### src/rtl/detector_event_builder.sv
// Event framer between SERDES capture and the event arbiter: bridges one-cycle gaps,
// captures a fine start time, sums per-channel energy and rejects pile-up.
//
// state  | meaning
// IDLE   | no event open; waits for activity while enable is high
// ACTIVE | event open; energy accumulates, start time captured once
// DRAIN  | pile-up aborted the event; waits for the channels to go quiet
module detector_event_builder #(
    parameter int NT        = 2,
    parameter int NE        = 8,
    parameter int S         = 8,
    parameter int EW        = 12,
    parameter int CW        = 17,
    parameter int DATA_BITS = 12 + NE*EW + CW + $clog2(S)
) (
    input  logic                  clk,
    input  logic                  rst,
    input  logic [5:0]            block_id,
    input  logic [(NT+NE)*S-1:0]  samples,
    input  logic [CW-1:0]         counter,
    input  logic                  period_done,
    input  logic                  enable,
    input  logic [7:0]            max_len,
    input  logic                  data_ready,
    output logic                  data_valid,
    output logic [DATA_BITS-1:0]  data_out,
    output logic                  stall,
    output logic [47:0]           nsingles,
    output logic [31:0]           npileup,
    output logic [31:0]           ndropped
);

    localparam int FW  = $clog2(S);
    localparam int PCW = $clog2(S + 1);

    typedef enum logic [1:0] {IDLE, ACTIVE, DRAIN} state_t;

    state_t state, state_nx;

    logic [S-1:0]       t_or;
    logic               t_rise;
    logic               ea, ta, hit, hit_q, act;
    logic [NE-1:0]      e_nz;
    logic [PCW-1:0]     pc [NE];
    logic [NT*S-1:0]    t_prev;
    logic [EW-1:0]      e_sum [NE];
    logic [NE*EW-1:0]   e_flat;
    logic [NE-1:0]      seen;
    logic               tcap, stall_arm;
    logic [CW+FW-1:0]   start_time;
    logic [7:0]         len;
    logic               open_ev, close_ev, timeout;
    logic               ev_valid, ack, load, drop, capture;
    logic               stall_set, stall_kill;

    function automatic logic [PCW-1:0] popcount(input logic [S-1:0] w);
        logic [PCW-1:0] c;
        c = '0;
        for (int b = 0; b < S; b++) c = c + PCW'(w[b]);
        return c;
    endfunction

    function automatic logic [EW-1:0] sat_add(input logic [EW-1:0] a, input logic [PCW-1:0] p);
        logic [EW:0] s;
        s = {1'b0, a} + (EW+1)'(p);
        return s[EW] ? '1 : s[EW-1:0];
    endfunction

    function automatic logic [FW-1:0] low_idx(input logic [S-1:0] w);
        logic [FW-1:0] r;
        r = '0;
        for (int b = S - 1; b >= 0; b--) if (w[b]) r = FW'(b);
        return r;
    endfunction

    // A timing channel qualifies for capture only on a bit that was low in its previous word.
    always_comb begin
        t_or   = '0;
        t_rise = 1'b0;
        for (int c = 0; c < NT; c++) begin
            t_or   = t_or | samples[c*S +: S];
            t_rise = t_rise | (|(samples[c*S +: S] & ~t_prev[c*S +: S]));
        end
    end

    always_comb begin
        e_nz   = '0;
        e_flat = '0;
        for (int i = 0; i < NE; i++) begin
            e_nz[i]             = |samples[(NT+i)*S +: S];
            pc[i]               = popcount(samples[(NT+i)*S +: S]);
            e_flat[i*EW +: EW]  = e_sum[i];
        end
    end

    assign ea  = |e_nz;
    assign ta  = |t_or;
    assign hit = ea | ta;
    assign act = hit | hit_q;

    always_ff @(posedge clk or negedge rst) begin
        if (!rst) state <= IDLE;
        else      state <= state_nx;
    end

    always_comb begin
        state_nx = state;
        open_ev  = 1'b0;
        close_ev = 1'b0;
        timeout  = 1'b0;
        case (state)
            IDLE: begin
                if (act && enable) begin
                    state_nx = ACTIVE;
                    open_ev  = 1'b1;
                end
            end
            ACTIVE: begin
                if (!act) begin
                    state_nx = IDLE;
                    close_ev = 1'b1;
                end else if ((max_len != 8'd0) && (len == max_len)) begin
                    state_nx = DRAIN;
                    timeout  = 1'b1;
                end
            end
            DRAIN: begin
                if (!act) state_nx = IDLE;
            end
            default: state_nx = IDLE;
        endcase
    end

    assign capture    = (open_ev || (state == ACTIVE && !tcap)) && t_rise;
    assign ev_valid   = close_ev && tcap && (&seen);
    assign ack        = data_valid && data_ready;
    assign load       = ev_valid && (!data_valid || data_ready);
    assign drop       = ev_valid && !load;
    assign stall_set  = period_done && (state == ACTIVE) && tcap && (&seen);
    // Only the event that raised stall may withdraw it when it fails to produce a word.
    assign stall_kill = (stall_arm || stall_set) && (timeout || (close_ev && !ev_valid));

    always_ff @(posedge clk or negedge rst) begin
        if (!rst) begin
            hit_q      <= 1'b0;
            t_prev     <= '0;
            seen       <= '0;
            len        <= '0;
            tcap       <= 1'b0;
            stall_arm  <= 1'b0;
            start_time <= '0;
            for (int i = 0; i < NE; i++) e_sum[i] <= '0;
        end else begin
            hit_q  <= hit;
            t_prev <= samples[NT*S-1:0];
            if (open_ev) begin
                for (int i = 0; i < NE; i++) e_sum[i] <= sat_add('0, pc[i]);
                seen      <= e_nz;
                len       <= 8'd1;
                tcap      <= 1'b0;
                stall_arm <= 1'b0;
            end else if (state == ACTIVE) begin
                for (int i = 0; i < NE; i++) e_sum[i] <= sat_add(e_sum[i], pc[i]);
                seen <= seen | e_nz;
                if (len != 8'hFF) len <= len + 8'd1;
            end
            if (capture) begin
                tcap       <= 1'b1;
                start_time <= {counter, low_idx(t_or)};
            end
            if (stall_set) stall_arm <= 1'b1;
        end
    end

    always_ff @(posedge clk or negedge rst) begin
        if (!rst) begin
            data_valid <= 1'b0;
            data_out   <= '0;
            stall      <= 1'b0;
            nsingles   <= '0;
            npileup    <= '0;
            ndropped   <= '0;
        end else begin
            if (load) begin
                data_valid <= 1'b1;
                data_out   <= {5'b11111, 1'b1, block_id, e_flat, start_time};
                nsingles   <= nsingles + 48'd1;
            end else if (ack) begin
                data_valid <= 1'b0;
            end
            if (drop)    ndropped <= ndropped + 32'd1;
            if (timeout) npileup  <= npileup + 32'd1;
            if (stall_kill)     stall <= 1'b0;
            else if (stall_set) stall <= 1'b1;
            else if (ack)       stall <= 1'b0;
        end
    end

endmodule

### config.mk
export PLATFORM = ihp-sg13g2
export DESIGN_NAME = detector_event_builder
export DESIGN_NICKNAME = d
export VERILOG_FILES = /design/src/rtl/detector_event_builder.sv
export SDC_FILE = /design/constraint.sdc
export NUM_CORES = 1
export LEC_CHECK = 0
export BUFFER_PORTS_ARGS = -buffer_cell sg13g2_buf_2
export CORE_ASPECT_RATIO = 1.2
export CORE_MARGIN = 20
export CORE_UTILIZATION = 55
export DETAILED_ROUTE_END_ITERATION = 16
export PLACE_DENSITY = 0.79
export SETUP_SLACK_MARGIN = 0.2
export SYNTH_ARGS = -nofsm -noshare
export SYNTH_HDL_FRONTEND = slang
export SYNTH_SLANG_ARGS = --single-unit
### constraint.sdc
create_clock -name clk -period 3.5 [get_ports clk]
set_clock_uncertainty 0.2 [all_clocks]
set_input_delay 0.7 -clock clk [delete_from_list [all_inputs] [get_ports clk]]
set_output_delay 0.7 -clock clk [all_outputs]
set_load 0.01 [all_outputs]
### ihp-sg13g2_excerpts/config.mk
# From ihp-sg13g2/config.mk (excerpt)
# The design's config.mk overrides what is set with ?=.
export DONT_USE_CELLS += \
sg13g2_lgcp_1 \
sg13g2_sighold \
sg13g2_slgcp_1 \
sg13g2_dfrbp_2
export IO_PLACER_V ?= Metal2
export IO_PLACER_H ?= Metal3
export MIN_ROUTING_LAYER    ?= Metal2
export MAX_ROUTING_LAYER    ?= Metal5
### ihp-sg13g2_excerpts/tech.lef
# From ihp-sg13g2/lef/sg13g2_tech.lef (excerpt)
LAYER Metal1
  TYPE ROUTING ;
  DIRECTION HORIZONTAL ;
  PITCH 0.42 ;
  WIDTH 0.16 ;
END Metal1
LAYER Metal2
  TYPE ROUTING ;
  DIRECTION VERTICAL ;
  PITCH 0.48 ;
  WIDTH 0.20 ;
END Metal2
LAYER Metal3
  TYPE ROUTING ;
  DIRECTION HORIZONTAL ;
  PITCH 0.42 ;
  WIDTH 0.20 ;
END Metal3
LAYER Metal4
  TYPE ROUTING ;
  DIRECTION VERTICAL ;
  PITCH 0.48 ;
  WIDTH 0.20 ;
END Metal4
LAYER Metal5
  TYPE ROUTING ;
  DIRECTION HORIZONTAL ;
  PITCH 0.42 ;
  WIDTH 0.20 ;
END Metal5
# From ihp-sg13g2/lef/sg13g2_stdcell.lef (excerpt)
SITE CoreSite
  CLASS CORE ;
  SIZE 0.48 BY 3.78 ;
END CoreSite
### ihp-sg13g2_excerpts/setRC.tcl
# From ihp-sg13g2/setRC.tcl (excerpt)
# kohm/um and pF/um, for estimates until the routed wires are extracted.
set_layer_rc -layer Metal2 -resistance 2.53519E-03 -capacitance 1.69121E-04
set_layer_rc -layer Metal3 -resistance 1.54329E-03 -capacitance 1.82832E-04
set_layer_rc -layer Metal4 -resistance 6.31424E-04 -capacitance 1.66454E-04
set_layer_rc -layer Metal5 -resistance 6.84051E-04 -capacitance 8.57431E-05
set_wire_rc -signal -resistance 2.07259E-03 -capacitance 1.73072E-04
set_wire_rc -clock -resistance 2.48603E-03 -capacitance 1.44812E-04
### ihp-sg13g2_excerpts/cells.lib
/* An excerpt, not the whole library; the values are those that the flow read. It holds, for a
   selection of cell families, the type with the most total area after synthesis of run 1. Some
   cells of the worst setup path after layout of run 1 are included. Delay tables are given for some
   arcs of that path, cut to the rows and columns near its slews and loads. Where several tables fit
   an arc's edges, the slowest sets its delay; tables that set no delay on this path are left out.
   Everything else is left out. */
/* ihp-sg13g2/lib/sg13g2_stdcell_typ_1p20V_25C.lib */
library (sg13g2_stdcell_typ_1p20V_25C) {
  delay_model : table_lookup;
  capacitive_load_unit (1,pf);
  leakage_power_unit : "1pW";
  time_unit : "1ns";
  voltage_unit : "1V";
  input_threshold_pct_fall : 50;
  input_threshold_pct_rise : 50;
  nom_temperature : 25;
  nom_voltage : 1.2;
  output_threshold_pct_fall : 50;
  output_threshold_pct_rise : 50;
  slew_lower_threshold_pct_fall : 20;
  slew_lower_threshold_pct_rise : 20;
  slew_upper_threshold_pct_fall : 80;
  slew_upper_threshold_pct_rise : 80;
  operating_conditions (sg13g2_stdcell_typ_1p20V_25C) {
    process : 1;
    temperature : 25;
    voltage : 1.2;
  }
  lu_table_template (TIMING_DELAY_7x7ds1) {
    variable_1 : input_net_transition;
    variable_2 : total_output_net_capacitance;
  }
  cell (sg13g2_a221oi_1) {
    area : 14.5152;
    pin (Y) {
      direction : "output";
      function : "!((A1*A2)+(B1*B2)+C1)";
      timing () {
        related_pin : "B1";
        timing_sense : negative_unate;
        timing_type : combinational;
        when : "(A1 * !A2 * B2 * !C1)";
        cell_rise (TIMING_DELAY_7x7ds1) {
          index_1 ("0.0186, 0.0966, 0.174");
          index_2 ("0.001, 0.0234, 0.039");
          values ( \
            "0.0954356, 0.296232, 0.433787", \
            "0.122105, 0.32595, 0.464102", \
            "0.141586, 0.351917, 0.490416" \
          );
        }
      }
    }
    pin (A1) {
      direction : "input";
      capacitance : 0.00296655;
    }
    pin (A2) {
      direction : "input";
      capacitance : 0.00300247;
    }
    pin (B1) {
      direction : "input";
      capacitance : 0.00292453;
    }
    pin (B2) {
      direction : "input";
      capacitance : 0.00302059;
    }
    pin (C1) {
      direction : "input";
      capacitance : 0.0028559;
    }
  }
  cell (sg13g2_and4_1) {
    area : 14.5152;
    pin (X) {
      direction : "output";
      function : "(A*B*C*D)";
      timing () {
        related_pin : "D";
        timing_sense : positive_unate;
        timing_type : combinational;
        cell_rise (TIMING_DELAY_7x7ds1) {
          index_1 ("0.0966, 0.174");
          index_2 ("0.001, 0.0234");
          values ( \
            "0.167619, 0.250848", \
            "0.188147, 0.272422" \
          );
        }
      }
    }
    pin (A) {
      direction : "input";
      capacitance : 0.00236977;
    }
    pin (B) {
      direction : "input";
      capacitance : 0.00249579;
    }
    pin (C) {
      direction : "input";
      capacitance : 0.00249119;
    }
    pin (D) {
      direction : "input";
      capacitance : 0.00249915;
    }
  }
  cell (sg13g2_buf_1) {
    area : 7.2576;
    cell_leakage_power : 110.317;
    pin (X) {
      direction : "output";
      function : "A";
    }
    pin (A) {
      direction : "input";
      capacitance : 0.00226339;
    }
  }
  cell (sg13g2_buf_2) {
    area : 9.072;
    pin (X) {
      direction : "output";
      function : "A";
      timing () {
        related_pin : "A";
        timing_sense : positive_unate;
        timing_type : combinational;
        cell_rise (TIMING_DELAY_7x7ds1) {
          index_1 ("0.0186, 0.0966, 0.174");
          index_2 ("0.001, 0.0468");
          values ( \
            "0.0560683, 0.126202", \
            "0.0935084, 0.164723", \
            "0.117733, 0.190429" \
          );
        }
      }
    }
    pin (A) {
      direction : "input";
      capacitance : 0.00261926;
    }
  }
  cell (sg13g2_dfrbpq_1) {
    area : 48.9888;
    cell_leakage_power : 510.516;
    pin (Q) {
      direction : "output";
      function : "IQ";
    }
    pin (CLK) {
      direction : "input";
      capacitance : 0.00276968;
    }
    pin (D) {
      direction : "input";
      capacitance : 0.00141962;
    }
    pin (RESET_B) {
      direction : "input";
      capacitance : 0.00508666;
    }
    ff (IQ,IQN) {
      clear : "RESET_B'";
      clocked_on : "CLK";
      next_state : "D";
    }
  }
  cell (sg13g2_mux2_1) {
    area : 18.144;
    cell_leakage_power : 246.339;
    pin (X) {
      direction : "output";
      function : "(!S*A0)+(S*A1)";
    }
    pin (A0) {
      direction : "input";
      capacitance : 0.00278055;
    }
    pin (A1) {
      direction : "input";
      capacitance : 0.00288461;
    }
    pin (S) {
      direction : "input";
      capacitance : 0.00505031;
    }
  }
  cell (sg13g2_nor3_1) {
    area : 9.072;
    pin (Y) {
      direction : "output";
      function : "!(A+B+C)";
      timing () {
        related_pin : "C";
        timing_sense : negative_unate;
        timing_type : combinational;
        cell_fall (TIMING_DELAY_7x7ds1) {
          index_1 ("0.0186, 0.0966");
          index_2 ("0.001, 0.0234, 0.039");
          values ( \
            "0.0238641, 0.073307, 0.106512", \
            "0.0474234, 0.119443, 0.155677" \
          );
        }
      }
    }
    pin (A) {
      direction : "input";
      capacitance : 0.00301098;
    }
    pin (B) {
      direction : "input";
      capacitance : 0.00302226;
    }
    pin (C) {
      direction : "input";
      capacitance : 0.00289876;
    }
  }
  cell (sg13g2_xnor2_1) {
    area : 14.5152;
    cell_leakage_power : 194.767;
    pin (Y) {
      direction : "output";
      function : "!(A^B)";
      timing () {
        related_pin : "A";
        timing_sense : non_unate;
        timing_type : combinational;
        cell_rise (TIMING_DELAY_7x7ds1) {
          index_1 ("0.0186, 0.0966, 0.174, 0.3294");
          index_2 ("0.001, 0.0234, 0.039");
          values ( \
            "0.0543961, 0.186415, 0.276347", \
            "0.0819378, 0.218583, 0.308879", \
            "0.0990472, 0.246367, 0.337443", \
            "0.12188, 0.295512, 0.392438" \
          );
        }
      }
    }
    pin (A) {
      direction : "input";
      capacitance : 0.00562179;
    }
    pin (B) {
      direction : "input";
      capacitance : 0.00508831;
    }
  }
}
## Yosys cells after proc, flatten, opt, wreduce, memory -nomap -nowiden

Index checks and enable logic that the tools add are counted.

- Bits in registers: 390
- Latch bits: 0
- Memory bits (writable): 0
- ROM bits: 0
- Bits of input ports: 116
- Output and inout port bits: 242
- Word-level logic and storage cells: 193
- Memories: 0

- Add/subtract/negate cells: 68
- Multiply operators: 0
- Div/mod/pow operators: 0
- $lt $le $gt $ge: 0
- Eq/ne operators: 7
- Shifts and indexed selects: 0
- Muxes and demuxes: 42
- Bitwise gates (word level): 9
- Reduce and logical (&&, ||, !) cells: 45

Operator list:

| cell | count |
|---|---|
| 2-to-1 mux 96 bit | 2 |
| adder 4 x 1 -> 4 bit | 32 |
| adder 12 x 4 -> 13 bit | 8 |
| 2-to-1 mux 12 bit | 8 |
| OR reduction 8 bit | 11 |
| adder 32 x 1 -> 32 bit, second input constant | 2 |
| OR reduction 64 bit | 1 |
| adder 48 x 1 -> 48 bit, second input constant | 1 |
| 2-to-1 mux 8 bit | 5 |
| adder 3 x 1 -> 4 bit | 8 |
| adder 2 x 1 -> 3 bit | 8 |
| 2-to-1 mux 3 bit | 8 |
| adder 1 x 1 -> 2 bit | 8 |
| bitwise AND 8 bit | 2 |
| NOT 8 bit | 2 |
| OR 8 bit | 2 |
| logical AND 1 bit | 14 |
| 2-to-1 mux 1 bit | 14 |
| nonzero test 2 bit | 5 |
| adder 8 x 1 -> 8 bit, second input constant | 1 |
| equality test 8 bit | 1 |
| 2-to-1 mux 2 bit | 4 |
| inequality test 8 bit, second input constant | 1 |
| AND reduction 8 bit | 1 |
| 13 further kinds | 22 |

## Depth between registers and ports, before layout

Gate-level depths: netlist of run 1.

- Word-level depth: 13
- Depth in mapped cells: 18
- Mapped depth without buffers: 11

## Worst setup path before layout of run 1

OpenSTA, ideal clock, no wires.

- Kind: input to register
- Start: input port samples[22]
- End: register nsingles[31]
- Setup time: 0.123 ns
- Arrival: 2.625 ns
- Required time: 3.177 ns
- Slack: 0.552 ns
- Cell stages on the path: 18
- Buffers on the path: 7
- Cell sequence: buf_4 > or3_1 > buf_2 > nor3_2 > and4_1 > nand4_1 > buf_4 > nor3_2 > buf_8 > and4_1 > buf_2 > and3_1 > buf_2 > nand2_2 > nor3_2 > buf_2 > nand4_1 > xnor2_1

- Word-level cells in the longest chain between the ends: 8

Ends and longest elaborated chain:

| what | line | source |
|---|---|---|
| from (decl) | 19 | `input logic [(NT+NE)*S-1:0] samples,` |
| OR reduction 64 bit | 96 | `assign ea = \|e_nz;` |
| OR 1 bit | 98 | `assign hit = ea \| ta;` |
| OR 1 bit | 99 | `assign act = hit \| hit_q;` |
| 2-to-1 mux 1 bit | 119 | `if (!act) begin` |
| 2-to-1 mux 1 bit | 111 | `case (state)` |
| logical AND 1 bit (2 in a row) | 135 | `assign ev_valid = close_ev && tcap && (&seen);` |
| logical AND 1 bit | 137 | `assign load = ev_valid && (!data_valid \|\| data_ready);` |
| to (signal assigned) | 187 | `nsingles <= nsingles + 48'd1;` |
| to (decl) | 28 | `output logic [47:0] nsingles,` |

Every way passes these cells.
A chain may end at the register's enable or synchronous reset.

## Worst setup path in the final report of run 1

- Start: input port samples[40]
- End: register e_sum (netlist bit e_flat[46])

- Word-level cells in the longest chain between the ends: 11
- Elaborated cells on any way between the ends: 18

Ends and longest elaborated chain:

| what | line | source |
|---|---|---|
| adder 1 x 1 -> 2 bit | 59 | `for (int b = 0; b < S; b++) c = c + PCW'(w[b]);` |
| adder 2 x 1 -> 3 bit | 59 |  |
| adder 3 x 1 -> 4 bit | 59 |  |
| adder 4 x 1 -> 4 bit (4 in a row) | 59 |  |
| adder 12 x 4 -> 13 bit | 65 | `s = {1'b0, a} + (EW+1)'(p);` |
| 2-to-1 mux 12 bit | 66 | `return s[EW] ? '1 : s[EW-1:0];` |
| 2-to-1 mux 96 bit | 162 | `end else if (state == ACTIVE) begin` |
| 2-to-1 mux 96 bit | 156 | `if (open_ev) begin` |
| to (decl) | 46 | `logic [EW-1:0] e_sum [NE];` |

Parallel ways exist; a longest one is shown, timed or not. The select of a mux whose other input is x is not followed.

## Cells and area after synthesis of run 1, for the excerpt's cell types

Cells by type:

| library cell | count | area of all instances (µm²) |
|---|---|---|
| dfrbpq_1 | 390 | 19105.6 |
| mux2_1 | 183 | 3320.4 |
| xnor2_1 | 148 | 2148.2 |
| buf_1 | 211 | 1531.4 |
| nor3_1 | 83 | 753.0 |
| a221oi_1 | 38 | 551.6 |
| buf_2 | 55 | 499.0 |
| and4_1 | 34 | 493.5 |
| other types (27) | 1264 | 11964.4 |
| total | 2406 | 40367.0 |

## Slew, load and delay along the final worst setup path of run 1

Loads are pin plus wire capacitance. Wire resistance can move a delay away from a plain table lookup.

- Kind: input to register
- Arrival at the input port: 0.7000 ns

Arcs:

| library cell | pins | transitions | input wire delay (ns) | input slew (ns) | output load (pF) | arc delay (ns) | output arrival (ns) |
|---|---|---|---|---|---|---|---|
| buf_2 | A to X | rise to rise | 0.0000 | 0.0001 | 0.0117 | 0.0634 | 0.7635 |
| buf_1 | A to X | rise to rise | 0.0000 | 0.0338 | 0.0369 | 0.1594 | 0.9229 |
| xnor2_1 | B to Y | rise to rise | 0.0004 | 0.1556 | 0.0185 | 0.2088 | 1.1321 |
| xnor2_1 | B to Y | rise to rise | 0.0001 | 0.1901 | 0.0121 | 0.1755 | 1.3078 |
| xnor2_1 | A to Y | rise to rise | 0.0001 | 0.1466 | 0.0219 | 0.2270 | 1.5348 |
| mux2_1 | S to X | rise to fall | 0.0001 | 0.2381 | 0.0067 | 0.2225 | 1.7575 |
| nor3_2 | A to Y | fall to rise | 0.0000 | 0.0445 | 0.0216 | 0.1703 | 1.9278 |
| mux2_1 | S to X | rise to fall | 0.0004 | 0.1675 | 0.0079 | 0.2117 | 2.1399 |
| a221oi_1 | B1 to Y | fall to rise | 0.0001 | 0.0483 | 0.0098 | 0.1848 | 2.3248 |
| a221oi_1 | A1 to Y | rise to fall | 0.0001 | 0.1848 | 0.0138 | 0.1840 | 2.5088 |
| nor3_2 | C to Y | fall to rise | 0.0002 | 0.1441 | 0.0130 | 0.1366 | 2.6456 |
| buf_1 | A to X | rise to rise | 0.0002 | 0.1278 | 0.0381 | 0.1985 | 2.8443 |
| and4_1 | D to X | rise to rise | 0.0010 | 0.1610 | 0.0054 | 0.2012 | 3.0465 |
| nor3_1 | C to Y | rise to fall | 0.0001 | 0.0482 | 0.0022 | 0.0358 | 3.0824 |

- Arrival: 3.0824 ns
- Required time: 3.4568 ns
- Slack: 0.3744 ns

==> results of run 1 <==
==> what timing repair did <==
| item | in CTS | in global routing |
|---|---|---|
| resized for setup | 0 | 6 |
| endpoints found under the setup margin | 0 | 50 |
| setup buffers | 0 | 2 |
==> area by class of cell <==
class,instances,area (um^2),area share
flip-flops and latches,390,19100,0.421
multi-input cells,1605,18000,0.396
repair buffers,549,4740,0.104
clock buffers,65,2950,0.0650
inverters,109,593,0.0131
clock inverters,1,7.26,0.000160
==> sequential cells by signal, indices dropped and copies added (netlist names) <==
| register | cells |
|---|---|
| data_out | 123 |
| data_valid | 1 |
| start_time | 20 |
| e_flat | 96 |
| t_prev | 16 |
| tcap | 1 |
| state | 2 |
| nsingles | 48 |
| npileup | 32 |
| ndropped | 32 |
| stall_arm | 1 |
| len | 8 |
| stall | 1 |
| hit_q | 1 |
| seen | 8 |
==> power groups by stage <==
| stage | clock [W] | combinational [W] | sequential, W |
|---|---|---|---|
| floorplan | 0 | 0.00230 | 0.00697 |
| global placement | 0 | 0.00243 | 0.00725 |
| detailed placement | 0 | 0.00253 | 0.00727 |
| CTS | 0.00406 | 0.00255 | 0.00723 |
| global route | 0.00421 | 0.00287 | 0.00729 |
| finish | 0.00404 | 0.00258 | 0.00723 |
==> through the flow <==
| step | hold WS (ps) | worst slack (ps) | std cells | util |
|---|---|---|---|---|
| final | 85.2 | 374 | 2719 | 0.632 |
| after CTS | 83.3 | 257 | 2717 | 0.631 |
| after detailed placement | 75.8 | -46.6 | 2651 | 0.590 |
| after global routing | 98.0 | 199 | 2719 | 0.632 |
| after floorplan | 62.6 | 552 | 2406 | - |
| after global placement | 69.9 | -13.4 | 2651 | 0.590 |
==> metal layers <==
layer,global-route usage,up-vias
Metal2,0.268,8336
Metal1,-,9100
Metal4,0.000975,2
Metal5,0,-
Metal3,0.171,503
==> kinds of logic after synthesis <==
group,count (synthesis),share of synthesized area
AND/OR/NAND/NOR,871,0.202
flip-flops,390,0.473
buffers and inverters,411,0.0814
AO/OA/AOI/OAI,350,0.0887
multiplexers,183,0.0823
XOR/XNOR,201,0.0723
==> worst max-delay path, stage by stage <==
cell,delay (ps)
sg13g2_buf_2,60
sg13g2_buf_1,160
sg13g2_xnor2_1,210
sg13g2_xnor2_1,180
sg13g2_xnor2_1,230
sg13g2_mux2_1,220
sg13g2_nor3_2,170
sg13g2_mux2_1,210
sg13g2_a221oi_1,180
sg13g2_a221oi_1,180
sg13g2_nor3_2,140
sg13g2_buf_1,200
sg13g2_and4_1,200
sg13g2_nor3_1,40
==> layout by cell type (no fill, tap or decap), drive strengths merged <==
cell    instances
or2            39
mux2          183
xor2           53
nand2b         21
or4             7
buf           614
nand3b         15
nand2         172
o21ai         126
nor3           93
nor2b          14
a21o           32
a22oi          41
nor2          150
nand3         104
nor4           28
and2           73
a221oi         38
and3           35
and4           34
dfrbpq        390
inv           110
xnor2         148
a21oi         113
nand4          69
or3            17
==> path summary, 6_finish.rpt <==
| check | slack, ps | startpoint | to |
|---|---|---|---|
| worst max-delay path | 370 | samples[40] | e_flat[46] |
| worst min-delay path | 90 | seen[7] | seen[7] |
| worst max register to register | 1090 | len[1] | npileup[31] |
| worst min register to register | 90 | seen[7] | seen[7] |
| max in group asynchronous | 1570 | rst | nsingles[18] |
| min in group asynchronous | 610 | rst | data_out[19] |
==> out/qor.tcl, run 1 <==
set qor(run_status) {finished clean}
set qor(holdBufCountCts) 0
set qor(postRouteWirelength_um) 82600
set qor(dr.max_layer_used) {Metal5}
set qor(number_of_max_fanout_violations_in_the_final_report) 0
set qor(post_detailed_route_wirelength_per_cell_um) 30.4
set qor(crit_arrival_ps) 3080
set qor(fillCellCount) 3444
set qor(metal3_length_um) 37000
set qor(clkPwrFrac) 0.292
set qor(drv_slew) 0
set qor(timing_worst_slew_pin_value_ps) 490
set qor(vdd_ir_drop_max_v) 0.0131
set qor(drt.antenna.violating_nets) 0
set qor(worstPathRequired_ps) 3460
set qor(pwr_cell_area_nw_per_um2) 305
set qor(min_path_cells) 2
set qor(initial_antenna_violation_count) 0
set qor(rsz0062_at_grt) {true}
set qor(post-route-drc-count) 0
set qor(totalNegativeSetupSlack_ps) 0
set qor(tritoncts) {done}
set qor(rows) 77
set qor(globalRoute.totalOverflow) 0
set qor(cts_max_path_buffers) 3
set qor(floorplan.die_area_um2) 96800
set qor(final_min_period_over_clock_period) 0.893
set qor(timing.critical_path.fanout_max) 8
set qor(dr_total_vias) 17900
set qor(antenna-diode-count) 0
set qor(detailedRoute.firstPassIterationCount) 4
set qor(postSynthNetCount) 2522
set qor(synth_top_flop_cell) {sg13g2_dfrbpq_1}
set qor(grt_pass1_wl_um) 125000
set qor(dp_hpwl_um) 65100
set qor(io-pin-count) 358
set qor(syn_area_per_cell_um2) 16.8
set qor(switching_power_w) 0.00323
set qor(clock_sink_count) 390
set qor(cts.htree.levels) 3
set qor(r2r.worst_path.cells) 10
set qor(placed_area_um2) 42400
set qor(leakagePower_nw) 1970
set qor(synthesis.area_um2) 40400
set qor(final_layout_size_suffix_gt1_frac) 0.175
set qor(power.total_w) 0.0139
set qor(report.final.hold_viol_count) 0
set qor(die_y_extent_um) 337
set qor(grt_pass1_vias) 17700
set qor(setup_viol) 0
set qor(critPathKind) {in -> reg}
set qor(finalNetCount) 2829
set qor(sequential_share_of_power) 0.522
set qor(detailedRoute.firstIterationViolations) 1089
set qor(clock.fmax_ghz) 0.320
set qor(final.min_clock_period_ps) 3130
set qor(share_comb_of_total_power) 0.186
set qor(start_util) 0.562
set qor(metal4_length_um) 2740
set qor(groute.usage.overall) 0.108
set qor(startpoint_type) {input port}
set qor(internal_power_w) 0.0106
set qor(syn-instance-count) 2406
set qor(via_per_inst) 6.60
set qor(grt_max_degree) 9
set qor(synthDominantCellAreaShare) 0.473
set qor(cts-buffers-inserted) 58
set qor(max-cap-violations) 0
set qor(yosysWarningCount) 1
set qor(slew_headroom) 0.805
set qor(core_area_um2) 71800
set qor(metal2_length_um) 42900
set qor(synth_area_leader_cell) {sg13g2_dfrbpq_1}
set qor(buffer_ports.inserted) 357
set qor(die-width_um) 287
set qor(yosysMostFrequentCell) {sg13g2_dfrbpq_1}
set qor(synth.cells.most_frequent) {sg13g2_dfrbpq_1 (390), sg13g2_buf_1 (211), sg13g2_mux2_1 (183)}
set qor(worstHoldPathType) {reg -> reg}
set qor(synth_seq_area_share) 0.473
set qor(synth_top_cells_by_area) {sg13g2_dfrbpq_1 (47%), sg13g2_mux2_1 (8.2%), sg13g2_xnor2_1 (5.3%)}
set qor(p_sw_frac) 0.233
set qor(synth.ff_latch_count) 390
set qor(clock_root_buffer) {sg13g2_buf_16}
set qor(place_congestion) 0.551
set qor(cp_endpoint_kind) {flop}
set qor(floorplan.tapcells) 0
set qor(yosysUniqueCellTypes) 35
set qor(design_area_um2) 45400
set qor(area_growth_syn_to_layout_pct) 12.4
set qor(clkLatencyLatePin_ps) 280
set qor(clock_pin_slew_on_the_worst_setup_and_hold_paths_ps) 20
Note: power is estimated with default switching activity, not from simulation.
==> inputs of run 2 (changes only) <==
--- a/config.mk
+++ b/config.mk
@@ -8,9 +8,8 @@
 export BUFFER_PORTS_ARGS = -buffer_cell sg13g2_buf_2
 export CORE_ASPECT_RATIO = 1.2
 export CORE_MARGIN = 20
-export CORE_UTILIZATION = 55
+export CORE_UTILIZATION = 25
 export DETAILED_ROUTE_END_ITERATION = 16
-export PLACE_DENSITY = 0.79
 export SETUP_SLACK_MARGIN = 0.2
 export SYNTH_ARGS = -nofsm -noshare
 export SYNTH_HDL_FRONTEND = slang
==> run 2 against run 1 <==
  * Register-to-register slack got worse by 90 ps
  * Final cell count increased by 1.7%
  * Via count decreased by 3.5%
  * Non-clock buffer count increased by 47
  * Wire length increased by 12%
  * Die area increased by 100%
  * Hold slack got worse by 9.2 ps
  * Core utilization decreased by 34 points
  * Sequential power about the same
  * First-iteration DRC count decreased by 30%
  * Maximum frequency increased by 1.8%
  * Critical path depth increased by 3
  * Critical path type unchanged
==> out/qor.tcl, run 2 (synthesized netlist as in run 1, its figures left out) <==
set qor(final_min_period_over_clock_period) 0.877
set qor(setup_viol) 0
set qor(floorplan.tapcells) 0
set qor(clkLatencyLatePin_ps) 300
set qor(tritoncts) {done}
set qor(fillCellCount) 10600
set qor(dr.max_layer_used) {Metal5}
set qor(cpPeakStageDelay_ps) 300
set qor(buffer_ports.inserted) 357
set qor(cts-buffers-inserted) 58
set qor(pwr_cell_area_nw_per_um2) 304
set qor(floorplan.die_area_um2) 195000
set qor(clock_root_buffer) {sg13g2_buf_16}
set qor(grt_pass1_vias) 17600
set qor(io-pin-count) 358
set qor(regToRegEndpoint) {nsingles[32]}
set qor(timing.critical_path.fanout_max) 5
set qor(cts.htree.levels) 3
set qor(switching_power_w) 0.00331
set qor(cpMaxStageDelayCell) {sg13g2_nand4_1}
set qor(worstHoldPathType) {reg -> reg}
set qor(finalNetCount) 2876
set qor(core_area_um2) 159000
set qor(crit_top_cell) {sg13g2_buf_2}
set qor(postRouteWirelength_um) 92200
set qor(final.min_clock_period_ps) 3070
set qor(initial_antenna_violation_count) 0
set qor(crit_arrival_ps) 3040
set qor(globalRoute.totalOverflow) 0
set qor(totalNegativeSetupSlack_ps) 0
set qor(dp_hpwl_um) 73900
set qor(cp_endpoint_kind) {flop}
set qor(power.total_w) 0.0140
set qor(grt_max_degree) 9
set qor(internal_power_w) 0.0107
set qor(design_area_um2) 46200
set qor(post_detailed_route_wirelength_per_cell_um) 33.3
set qor(critical_path.cell_chain) {buf_2, nor4_2, nand4_1, buf_2, nor4_2, nand4_1, buf_2, buf_8, nor3_2, buf_1, and4_2, and3_2, nand2_2, nor3_2, buf_1, nand3b_1, xnor2_1}
set qor(post-route-drc-count) 0
set qor(holdBufCountCts) 0
set qor(run_status) {finished clean}
set qor(worstPathRequired_ps) 3470
set qor(metal2_length_um) 48400
set qor(clock_sink_count) 390
set qor(metal4_length_um) 1470
set qor(number_of_max_fanout_violations_in_the_final_report) 0
set qor(mostFrequentLayoutCell) {sg13g2_dfrbpq_1}
set qor(dr_total_vias) 17300
set qor(final_util) 0.290
set qor(rows) 115
set qor(antenna-diode-count) 0
set qor(final_layout_size_suffix_gt1_frac) 0.186
set qor(cp-startpoint) {samples[13]}
set qor(timing_worst_slew_pin_value_ps) 454
set qor(reg2reg_from) {seen[0]}
set qor(die-width_um) 407
set qor(startpoint_type) {input port}
set qor(detailedRoute.firstPassIterationCount) 6
set qor(drt.antenna.violating_nets) 0
set qor(layout_common_cells) {sg13g2_dfrbpq_1 (390), sg13g2_buf_2 (381), sg13g2_buf_1 (184)}
set qor(largest_reg_flops) 123
set qor(cts_max_path_buffers) 3
set qor(hold-worst-slack_ps) 76.0
set qor(regMostFlops) {data_out}
set qor(drv_slew) 0
set qor(sequential_share_of_power) 0.515
set qor(start_util) 0.254
set qor(worst_setup_path_endpoint) {nsingles[32]}
set qor(via_per_inst) 6.26
set qor(r2r.worst_path.cells) 12
set qor(place_congestion) 0.537
set qor(clkPwrFrac) 0.293
set qor(critPathKind) {in -> reg}
set qor(report.final.hold_viol_count) 0
set qor(detailedRoute.firstIterationViolations) 762
set qor(worst-r2r-setup-slack_ps) 1000
set qor(max-cap-violations) 0
set qor(p_sw_frac) 0.236
set qor(leakagePower_nw) 7330
set qor(placed_area_um2) 42900
set qor(clock_pin_slew_on_the_worst_setup_and_hold_paths_ps) 30
set qor(vdd_ir_drop_max_v) 0.00928
set qor(die_y_extent_um) 480
set qor(area_growth_syn_to_layout_pct) 14.4
set qor(metal3_length_um) 42300
set qor(slew_headroom) 0.819
set qor(share_comb_of_total_power) 0.192
set qor(rsz0062_at_grt) {true}
set qor(clock.fmax_ghz) 0.326
set qor(grt_pass1_wl_um) 134000
set qor(groute.usage.overall) 0.0594
[run 2: cell count changes in the layout (fill, tap and decap cells not counted), moves of 4 or more]
cell and delta:
sg13g2_buf_1 +18, sg13g2_buf_16 +4, sg13g2_buf_4 +4, sg13g2_buf_2 +6, sg13g2_buf_8 +15
[run 2: cell type report]
cell class,count,area [um^2],share of cell area
clock inverter,1,7.26,0.000157
timing repair buffer,596,5520,0.119
sequential,390,19100,0.414
inverter,109,593,0.0128
clock buffer,65,2950,0.0638
multi-input combinational,1605,18000,0.390
[run 2: repair_timing]
action	4_1_cts	5_1_grt
endpoints found under the setup margin	46	80
resized for setup	2	35
setup buffers	1	12
pin swaps	3	24
[run 2: how the worst min path moves through the flow]
stage                       from           end  slack [ps]  cells past startpoint
CTS                 ndropped[31]  ndropped[31]          80                      1
global placement    nsingles[47]  nsingles[47]          70                      1
global route        ndropped[31]  ndropped[31]          90                      1
detailed placement  ndropped[31]  ndropped[31]          70                      1
floorplan                seen[7]       seen[7]          60                      2
finish              ndropped[31]  ndropped[31]          80                      1
[run 2: worst max-delay path, delay by kind of cell]
kind	cells	cell delay, ps
XOR/XNOR	1	110
buffers and inverters	6	660
AND/OR/NAND/NOR	10	1580
[run 2: per-layer routing]
metal / track usage / vias up
Metal2: 0.143 / 7906
Metal5: 0 / -
Metal4: 0.000407 / 2
Metal3: 0.0980 / 220
Metal1: - / 9194
[run 2: metrics by stage]
stage                     setup slack (ps)  instances
after detailed placement              -288       2687
final                                  429       2766
after global placement                -259       2687
after CTS                              201       2754
after global routing                  89.8       2766
after floorplan                        552       2406
[run 2: power by group through the flow]
stage	combinational (W)	clock, W	sequential, W
floorplan	0.00230	0	0.00697
global placement	0.00264	0	0.00727
detailed placement	0.00270	0	0.00728
CTS	0.00270	0.00418	0.00723
global route	0.00302	0.00434	0.00729
finish	0.00270	0.00411	0.00722
==> inputs of run 3 (changes only) <==
--- a/config.mk
+++ b/config.mk
@@ -7,7 +7,7 @@
 export LEC_CHECK = 0
 export BUFFER_PORTS_ARGS = -buffer_cell sg13g2_buf_2
 export CORE_ASPECT_RATIO = 1.2
-export CORE_MARGIN = 20
+export CORE_MARGIN = 24
 export CORE_UTILIZATION = 25
 export DETAILED_ROUTE_END_ITERATION = 16
 export SETUP_SLACK_MARGIN = 0.2
==> constraint.sdc (replaced) <==
create_clock -name clk -period 3.03 [get_ports clk]
set_clock_uncertainty 0.2 [all_clocks]
set_input_delay 0.606 -clock clk [delete_from_list [all_inputs] [get_ports clk]]
set_output_delay 0.606 -clock clk [all_outputs]
set_load 0.005 [all_outputs]
==> run 3 against run 2 <==
  * Via count up 1.8%
  * Combinational power up 19%
  * Cell area up 1.7%
  * First-iteration DRC count up 25%
  * Non-clock buffer count up 108
==> out/qor.tcl, run 3 (synthesized netlist as in run 1, its figures left out) <==
set qor(groute.usage.overall) 0.0586
set qor(detailedRoute.firstIterationViolations) 956
set qor(clkLatencyLatePin_ps) 290
set qor(drv_slew) 0
set qor(grt_pass1_vias) 18100
set qor(floorplan.die_area_um2) 203000
set qor(clock_pin_slew_on_the_worst_setup_and_hold_paths_ps) 20
set qor(io-pin-count) 358
set qor(antenna-diode-count) 0
set qor(min-delay-start) {nsingles[32]}
set qor(grt_pass1_wl_um) 137000
set qor(clock_root_buffer) {sg13g2_buf_16}
set qor(timing_worst_slew_pin_value_ps) 432
set qor(place_congestion) 0.574
set qor(cp_endpoint_kind) {flop}
set qor(final_min_period_over_clock_period) 0.907
set qor(layout_common_cells) {sg13g2_dfrbpq_1 (390), sg13g2_buf_2 (386), sg13g2_buf_1 (280)}
set qor(crit_arrival_ps) 2720
set qor(regToRegEndpoint) {nsingles[32]}
set qor(number_of_max_fanout_violations_in_the_final_report) 0
set qor(fillCellCount) 10500
set qor(grt_max_degree) 9
set qor(metal4_length_um) 1070
set qor(finalNetCount) 2984
set qor(hold-worst-slack_ps) 78.4
set qor(worstPathRequired_ps) 3000
set qor(final_layout_size_suffix_gt1_frac) 0.183
set qor(post-route-drc-count) 0
set qor(pwr_cell_area_nw_per_um2) 347
set qor(cp-startpoint) {samples[27]}
set qor(floorplan.tapcells) 0
set qor(via_per_inst) 6.13
set qor(setup_viol) 0
set qor(clock.fmax_ghz) 0.364
set qor(tritoncts) {done}
set qor(final.min_clock_period_ps) 2750
set qor(dp_hpwl_um) 76000
set qor(buffer_ports.inserted) 357
set qor(final_util) 0.295
set qor(post_detailed_route_wirelength_per_cell_um) 32.7
set qor(timing.critical_path.fanout_max) 5
set qor(r2r.worst_path.cells) 11
set qor(drt.antenna.violating_nets) 0
set qor(startpoint_type) {input port}
set qor(area_growth_syn_to_layout_pct) 16.3
set qor(die-width_um) 415
set qor(detailedRoute.firstPassIterationCount) 4
set qor(vdd_ir_drop_max_v) 0.00459
set qor(reg2reg_from) {tcap}
set qor(metal3_length_um) 44000
set qor(worst_setup_path_endpoint) {nsingles[32]}
set qor(largest_reg_flops) 123
set qor(cts.htree.levels) 3
set qor(worst-r2r-setup-slack_ps) 490
set qor(dr_total_vias) 17600
set qor(rsz0062_at_grt) {true}
set qor(die_y_extent_um) 488
set qor(core_area_um2) 159000
set qor(slew_headroom) 0.828
set qor(critPathKind) {in -> reg}
set qor(cts_max_path_buffers) 3
set qor(run_status) {finished clean}
set qor(start_util) 0.253
set qor(globalRoute.totalOverflow) 0
set qor(leakagePower_nw) 7310
set qor(postRouteWirelength_um) 93900
set qor(rows) 115
set qor(design_area_um2) 47000
set qor(initial_antenna_violation_count) 1
set qor(holdBufCountCts) 0
set qor(max-cap-violations) 0
set qor(worstHoldPathType) {reg -> reg}
set qor(placed_area_um2) 43700
set qor(metal2_length_um) 48800
set qor(cts-buffers-inserted) 58
set qor(regMostFlops) {data_out}
set qor(report.final.hold_viol_count) 0
set qor(power.total_w) 0.0163
set qor(clock_sink_count) 390
set qor(mostFrequentLayoutCell) {sg13g2_dfrbpq_1}
set qor(totalNegativeSetupSlack_ps) 0
==> run 3: changes by cell type in the layout (fill, tap and decap cells not counted), moves of 2 or more <==
cell	previous run	this run
sg13g2_buf_4	10	21
sg13g2_buf_1	184	280
sg13g2_buf_2	381	386
sg13g2_buf_8	17	15
sg13g2_buf_16	69	67
==> run 3: repair_timing <==
action | CTS | global route
endpoints found under the setup margin | 63 | 129
setup buffers | 0 | 11
pin swaps | 2 | 25
gates resized for setup | 2 | 28
endpoints found under the hold margin | 0 | 0
==> run 3: worst min-delay path by stage <==
stage / to / slack [ps] / cells after the start
detailed placement: ndropped[31] / 70 / 1
CTS: npileup[25] / 80 / 2
global route: nsingles[32] / 90 / 1
floorplan: seen[7] / 60 / 2
finish: nsingles[32] / 80 / 1
global placement: npileup[31] / 70 / 1
==> run 3: stage by stage <==
step	std cells	setup slack, ps
finish	2874	282
global route	2874	127
CTS	2863	212
detailed placement	2797	-227
global placement	2797	-202
floorplan	2406	203
==> run 3: final cells by class <==
class | count | area (um^2) | area share
inverters | 109 | 593 | 0.0126
flip-flops and latches | 390 | 19100 | 0.407
multi-input cells | 1605 | 18000 | 0.384
clock inverters | 1 | 7.26 | 0.000155
clock buffers | 65 | 2950 | 0.0628
repair buffers | 704 | 6280 | 0.134
==> run 3: layer usage <==
| metal | GRT usage | up-vias | part of all wire |
|---|---|---|---|
| Metal5 | 0 | - | 0.00015 |
| Metal4 | 0.000289 | 2 | 0.011 |
| Metal3 | 0.0996 | 205 | 0.47 |
| Metal2 | 0.138 | 8007 | 0.52 |
| Metal1 | - | 9412 | - |
==> run 3: worst max-delay path, cell delays in order <==
cell,delay (ps)
sg13g2_buf_4,70
sg13g2_or2_1,120
sg13g2_nor4_2,190
sg13g2_buf_8,130
sg13g2_and4_1,190
sg13g2_nand4_1,160
sg13g2_buf_4,130
sg13g2_nor3_2,180
sg13g2_and4_1,190
sg13g2_and3_2,190
sg13g2_nand2_2,80
sg13g2_nor3_2,140
sg13g2_buf_1,110
sg13g2_nand3b_1,110
sg13g2_xnor2_1,110
==> run 3: where the power goes <==
part,total [W],internal (W),switching [W]
Sequential,0.00835,0.00787,0.000477
Clock,0.00473,0.00312,0.00161
Combinational,0.00322,0.00146,0.00176
